File: src/rtl/cory_unpack_ser.sv
// Width down-converter: each accepted N*M-bit word leaves as M N-bit beats, LS beat first.
// Optional short-word support (per-word beat count) is compiled in by CORY_UNPACK_SER_LEN_EN.
module cory_unpack_ser #(
  parameter int N = 8,
  parameter int M = 4,
  localparam int A = N * M,
  localparam int C = (M > 1) ? $clog2(M) : 1
) (
  input  logic         clk,
  input  logic         reset_n,
  input  logic         i_a_v,
  input  logic [A-1:0] i_a_d,
`ifdef CORY_UNPACK_SER_LEN_EN
  input  logic [C-1:0] i_a_len,
`endif
  output logic         o_a_r,
  output logic         o_z_v,
  output logic [N-1:0] o_z_d,
  output logic         o_z_last,
  input  logic         i_z_r
);

  localparam logic [C-1:0] LAST_MAX = C'(M - 1);

  logic [A-1:0]        buf_q, buf_d;
  logic [C-1:0]        cnt_q, cnt_d;
  logic                full_q, full_d;
  logic [C-1:0]        last_idx;
  logic [M-1:0][N-1:0] beats;
  logic                a_fire;
  logic                z_fire;

`ifdef CORY_UNPACK_SER_LEN_EN
  localparam logic [C:0] M_EXT = (C + 1)'(M);
  logic [C-1:0] len_q, len_d;

  // Out-of-range lengths are clamped once at load so the counter never runs past the word.
  always_comb begin
    len_d = len_q;
    if (a_fire) begin
      len_d = ({1'b0, i_a_len} >= M_EXT) ? LAST_MAX : i_a_len;
    end
  end

  always_ff @(posedge clk or negedge reset_n) begin
    if (!reset_n) begin
      len_q <= '0;
    end else begin
      len_q <= len_d;
    end
  end

  assign last_idx = len_q;
`else
  assign last_idx = LAST_MAX;
`endif

  assign beats = buf_q;

  always_comb begin
    o_z_v    = full_q;
    o_z_d    = beats[cnt_q];
    o_z_last = full_q && (cnt_q == last_idx);
    // Ready may follow i_z_r combinationally so a new word can load as the last beat leaves.
    o_a_r    = !full_q || (i_z_r && o_z_last);
    a_fire   = i_a_v && o_a_r;
    z_fire   = o_z_v && i_z_r;
  end

  always_comb begin
    buf_d  = buf_q;
    cnt_d  = cnt_q;
    full_d = full_q;
    if (a_fire) begin
      buf_d  = i_a_d;
      cnt_d  = '0;
      full_d = 1'b1;
    end else if (z_fire) begin
      if (o_z_last) begin
        cnt_d  = '0;
        full_d = 1'b0;
      end else begin
        cnt_d  = cnt_q + 1'b1;
      end
    end
  end

  always_ff @(posedge clk or negedge reset_n) begin
    if (!reset_n) begin
      buf_q  <= '0;
      cnt_q  <= '0;
      full_q <= 1'b0;
    end else begin
      buf_q  <= buf_d;
      cnt_q  <= cnt_d;
      full_q <= full_d;
    end
  end

endmodule

File: config.mk
export PLATFORM = ihp-sg13g2
export DESIGN_NAME = cory_unpack_ser
export DESIGN_NICKNAME = d
export VERILOG_FILES = /design/src/rtl/cory_unpack_ser.sv
export SDC_FILE = /design/constraint.sdc
export NUM_CORES = 1
export LEC_CHECK = 0
export BUFFER_PORTS_ARGS = -buffer_cell sg13g2_buf_4
export CORE_MARGIN = 20
export CORE_UTILIZATION = 50
export CTS_CLUSTER_SIZE = 8
export DETAILED_ROUTE_END_ITERATION = 10
export HOLD_SLACK_MARGIN = 0.02
export PLACE_DENSITY = 0.81
export SLEW_MARGIN = 20
export SYNTH_ARGS = -nofsm -noshare
export SYNTH_HDL_FRONTEND = slang
export SYNTH_SLANG_ARGS = --single-unit
File: constraint.sdc
create_clock -name clk -period 1.6 [get_ports clk]
set_input_delay 0.32 -clock clk [delete_from_list [all_inputs] [get_ports clk]]
set_output_delay 0.32 -clock clk [all_outputs]
set_load 0.01 [all_outputs]
==> out/results.ini, run 1 <==
[setup_path]
cpPeakStageDelay_ns = 0.29
path_cells = buf_1 -> mux4_1 -> buf_4
reg2reg_from = cnt_q[1]$_DFFE_PN0P_
worst_r2r_path_depth = 4
cp-end-kind = output port
cp_max_fo = 8
rr_endpoint = beats[24]$_DFFE_PN0P_
critPathArrivalTime_ns = 1.10
r2r_setup_slack_ns = 0.35
cp.required_ns = 1.28
path_class = reg2out
startpoint_type = flip-flop
critPathSlowestCell = mux4_1

[power]
cellLeakagePower_nw = 137
p_per_area_nw_per_um2 = 902
swShare_pct = 20.1
p_sw_mw = 0.667
p_total_mw = 3.32
power_frac_clock_pct = 12.7
seqPwrFrac_pct = 57.8
p_int_mw = 2.65
p_comb_share_pct = 29.5
peakVddDrop_v = 0.00878

[clocking]
cts_tree = done
cts_resized = 0
numCtsBuffers = 9
insertion_delay_ns = 0.22
cts_sinks = 35
postCtsSetupBuffers = 0
cts-root-buf = buf_4
h-tree-depth = 3
cts_hold_buffers = 0
clk_path_buf_depth = 2
clkTransAtPathRegs_ns = 0.04

[logic_synthesis]
syn_area_sq_um = 2850
synth-seq-cells = 35
yosysSeqAreaShare_pct = 60.2
synth.area.top_cells = dfrbpq_1 (60%), mux2_1 (20%), mux4_1 (11%)
syn_nets = 133
synth_top_cell_area_share_pct = 60.2
synth_area_leader_cell = dfrbpq_1
synth_cell_type_count = 16
yosys_warnings = 1
synth.avg_cell_area_sq_um = 29.4
syn_inst = 97

[sta]
finalHoldViolations = 0
fmax_ghz = 0.706
finalCritPeriodShare_pct = 88.6
grt_setup_unrepaired = no
setup_tns_ns = 0
tightest_slew_ns = 0.236
final-setup-viol-count = 0
slew_headroom_pct = 90.6
layout_setup_ws_ns = 0.183
finalClockSkew_ns = 0.00300
drv_fanout = 0
maxSlewViolCount = 0
fin_crit_ns = 1.42

[layout]
fin_cells = 164
design_area_sq_um = 3680
layout-drive-gt1-share_pct = 36.0
num_antenna_cells = 0
nFillCells = 235
area_growth_pct = 29.1
fin_nets = 197

[global_route]
grt.overflow.total = 0
grt_max_degree = 9
grt_usage_pct = 5.57
antenna_found_initial = 0
grt_pass1_wl_mm = 7.94
first_global_vias = 1155

[drt]
vias_per_cell = 5.82
drtIter0Drc = 26
ant_nets = 0
vias = 955
wl_per_cell_microns = 30.4
drt_first_pass_iters = 3
wl_mm = 4.98
drc_errors = 0

[worst_hold_path]
min_from = i_a_d[4]
hold-path-endpoint = beats[4]$_DFFE_PN0P_
hold_depth = 2
hp-class = in2reg

[placement]
dp_slack_ns = 0.249
dpl_cell_area_sq_um = 3520
port_buffers = 46
dp_hpwl_mm = 3.99
place_inst = 150
gp_congestion = 0.532

[floorplanning]
die_x_microns = 116
die_y_microns = 116
coreArea_sq_um = 5380
ios = 47
start_util_pct = 53.0
n_tap_cell = 0
die-area_sq_um = 13300
row_count = 19

[run_status]
status = completed

[run]
drv_cap = 0

[state kept, by name, indices dropped and copies added (netlist names)]
name	flops
o_z_v	1
beats	32
cnt_q	2
[worst max path at each step]
| stage | start | to | slack (ns) |
|---|---|---|---|
| 2_1_floorplan | cnt_q[0]$_DFFE_PN0P_ | o_z_d[0] | 0.58 |
| 3_3_place_gp | i_z_r | beats[16]$_DFFE_PN0P_ | 0.30 |
| 3_5_place_dp | i_z_r | beats[0]$_DFFE_PN0P_ | 0.25 |
| 4_1_cts | cnt_q[0]$_DFFE_PN0P_ | o_z_d[2] | 0.17 |
| 5_1_grt | cnt_q[0]$_DFFE_PN0P_ | o_z_d[5] | 0.12 |
| 6_report | cnt_q[0]$_DFFE_PN0P_ | o_z_d[5] | 0.18 |
[per-layer routing]
| metal | vias up | share of wire (%) | routed length (microns) | GRT usage (%) |
|---|---|---|---|---|
| Metal4 | 0 | 0.32 | 16 | 0 |
| Metal5 | - | 0 | 0 | 0 |
| Metal1 | 521 | - | - | - |
| Metal3 | 6 | 46 | 2300 | 9.13 |
| Metal2 | 428 | 54 | 2670 | 13.7 |
[synthesized netlist by cell type (all sizes together)]
cell and n:
o21ai 3, nand2 4, nand4 1, nor2b 1, nand3 1, and3 1
buf 6, nor2 1, mux4 8, mux2 32, a21oi 2, dfrbpq 35
inv 2
[kinds of logic after synthesis]
family                 after synthesis  synth area share [%]
and+or+nand+nor                      9                  2.74
muxes                               40                  31.1
DFF                                 35                  60.2
AOI/OAI and AO/OA                    5                  1.78
buffers and inverters                8                  4.26
[critical path: cells and delay by family, from the launching register on]
family / cells / cell delay [ns]
flops: 1 / 0.26
mux: 1 / 0.29
buf+inv: 2 / 0.33
[cells in the final DEF (no fill, tap or decap)]
cell type and n:
buf_8 1, nand4_1 1, nor2_1 1, nor2b_1 1, and3_1 1, a21oi_2 1
buf_2 2, nand2_1 4, inv_1 7, o21ai_1 3, buf_1 10, buf_4 55
a21oi_1 1, mux4_1 8, nand3_1 1, mux2_1 32, dfrbpq_1 35
[through the flow]
| stage | util (%) | hold WS [ns] |
|---|---|---|
| 4_1_cts | 68.4 | 0.279 |
| 5_1_grt | 68.4 | 0.269 |
| 3_3_place_gp | 65.5 | 0.308 |
| 6_report | 68.4 | 0.285 |
| 2_1_floorplan | - | 0.299 |
| 3_5_place_dp | 65.5 | 0.311 |
[area by class of cell]
cell class	instances	area (sq um)	area share [%]
clock buffers	9	131	3.55
clock inverters	5	27.2	0.740
inverters	2	10.9	0.296
multi-input cells	54	1010	27.6
flip-flops and latches	35	1710	46.6
repair buffers	59	782	21.3
[power groups by stage]
stage	sequential (mW)	combinational, mW	clock, mW
after floorplan	1.86	0.666	0
after global routing	1.96	1.05	0.466
after global placement	1.92	0.975	0
final	1.92	0.980	0.420
after CTS	1.92	1.00	0.427
after detailed placement	1.93	0.995	0
Note: power is estimated with default switching activity, not from simulation.
==> inputs of run 2 (changes only) <==
--- a/config.mk
+++ b/config.mk
@@ -6,12 +6,15 @@
 export NUM_CORES = 1
 export LEC_CHECK = 0
 export BUFFER_PORTS_ARGS = -buffer_cell sg13g2_buf_4
+export CELL_PAD_IN_SITES_DETAIL_PLACEMENT = 1
+export CELL_PAD_IN_SITES_GLOBAL_PLACEMENT = 2
+export CORE_ASPECT_RATIO = 1.75
 export CORE_MARGIN = 20
-export CORE_UTILIZATION = 50
+export CORE_UTILIZATION = 41
 export CTS_CLUSTER_SIZE = 8
 export DETAILED_ROUTE_END_ITERATION = 10
 export HOLD_SLACK_MARGIN = 0.02
-export PLACE_DENSITY = 0.81
+export PLACE_DENSITY = 0.89
 export SLEW_MARGIN = 20
 export SYNTH_ARGS = -nofsm -noshare
 export SYNTH_HDL_FRONTEND = slang
==> run 2 against run 1 <==
  * Worst hold slack better by 0.0013 ns
  * Via count is 0.42% lower
  * Die area is 16% higher
  * Fmax is 2.5% lower
  * Setup slack worse by 0.037 ns
  * Design area is 0.35% lower
  * Largest power group unchanged
==> out/results.ini, run 2 (same netlist as run 1, synthesis figures left out) <==
[clocking]
cts_tree = done
h-tree-depth = 3
cts_hold_buffers = 0
clkTransAtPathRegs_ns = 0.04
postCtsSetupBuffers = 0
clk_path_buf_depth = 2
insertion_delay_ns = 0.22
cts_resized = 0
cts_sinks = 35
numCtsBuffers = 9
cts-root-buf = buf_4

[layout]
multi_input_area_sq_um = 1010
seqCellArea_sq_um = 1710
most-common-layout-cells = buf_4 (55), dfrbpq_1 (35), mux2_1 (32)
num_antenna_cells = 0
fin_cells = 165
final_common_cell = buf_4
layout-drive-gt1-share_pct = 33.9
design_area_sq_um = 3670
fin_nets = 198
largest_reg_flops = 32
nFillCells = 392
area_growth_pct = 28.6
final_util_pct = 55.5

[run_status]
status = completed

[setup_path]
path_class = reg2out
cp_max_fo = 5
path_cells = buf_1 -> mux4_1 -> buf_4
critPathArrivalTime_ns = 1.13
cpPeakStageDelay_ns = 0.31
cp.required_ns = 1.28
r2r_setup_slack_ns = 0.50
critPathSlowestCell = mux4_1
cp-end-kind = output port
startpoint_type = flip-flop

[global_route]
first_global_vias = 1099
grt.overflow.total = 0
antenna_found_initial = 0
grt_max_degree = 9
grt_usage_pct = 5.40
grt_pass1_wl_mm = 8.22

[drt]
drtIter0Drc = 57
drc_errors = 0
drt_first_pass_iters = 4
vias_per_cell = 5.76
wl_per_cell_microns = 33.5
ant_nets = 0
wl_mm = 5.52
vias = 951

[placement]
dpl_cell_area_sq_um = 3510
place_inst = 151
gp_congestion = 0.541
port_buffers = 46
dp_hpwl_mm = 4.65

[floorplanning]
n_tap_cell = 0
coreArea_sq_um = 6600
die_y_microns = 150
start_util_pct = 43.2
die_x_microns = 103
row_count = 28
ios = 47
die-area_sq_um = 15500

[sta]
finalCritPeriodShare_pct = 90.9
slew_headroom_pct = 88.5
finalHoldViolations = 0
grt_setup_unrepaired = no
fmax_ghz = 0.688
maxSlewViolCount = 0
final-setup-viol-count = 0
setup_tns_ns = 0
drv_fanout = 0
tightest_slew_ns = 0.289
finalClockSkew_ns = 0.00155
fin_crit_ns = 1.45

[power]
peakVddDrop_v = 0.00598
p_per_area_nw_per_um2 = 909
cellLeakagePower_nw = 199

[worst_hold_path]
hp-class = in2reg

[run]
drv_cap = 0

run 2: changes by cell type in the layout (fill, tap and decap cells not counted), sizes merged:
cell,previous run,this run
buf,68,69
run 2: report_power, final:
| group | switching (mW) | internal (mW) | total (mW) |
|---|---|---|---|
| sequential | 0.157 | 1.76 | 1.92 |
| clock | 0.201 | 0.215 | 0.416 |
| combinational | 0.328 | 0.672 | 1.00 |
run 2: cell type report:
type / count / area share (%)
Clock buffer: 9 / 3.56
Clock inverter: 5 / 0.742
Inverter: 2 / 0.297
Multi-Input combinational cell: 54 / 27.7
Sequential cell: 35 / 46.8
Timing Repair Buffer: 60 / 21.0
run 2: per-stage QoR:
stage          hold slack, ns  power, mW  setup slack [ns]
6_report                0.286       3.33             0.146
2_1_floorplan           0.299       2.53             0.579
4_1_cts                 0.280       3.38             0.115
5_1_grt                 0.262       3.50            0.0535
3_3_place_gp            0.309       2.90             0.367
3_5_place_dp            0.312       2.96             0.337
run 2: layer usage:
layer   vias to the layer above  global-route usage [%]  wire (microns)
Metal5                        -                       0               0
Metal4                        0                       0              15
Metal3                        6                    6.82            1970
Metal2                      417                    16.2            3540
Metal1                      528                       -               -
run 2: worst paths after layout:
path	start	end	cells past startpoint
worst max-delay path	cnt_q[0]$_DFFE_PN0P_	o_z_d[5]	3
worst min-delay path	i_a_d[25]	beats[25]$_DFFE_PN0P_	2
worst max register to register	cnt_q[1]$_DFFE_PN0P_	beats[22]$_DFFE_PN0P_	4
worst min register to register	beats[1]$_DFFE_PN0P_	beats[1]$_DFFE_PN0P_	1
max in group asynchronous	reset_n	beats[15]$_DFFE_PN0P_	2
min in group asynchronous	reset_n	beats[26]$_DFFE_PN0P_	1
run 2: worst max-delay path, delay by kind of cell, from the launching register on:
kind                   cells  cell delay, ns
buffers and inverters      2            0.37
flip-flops                 1            0.23
multiplexers               1            0.31
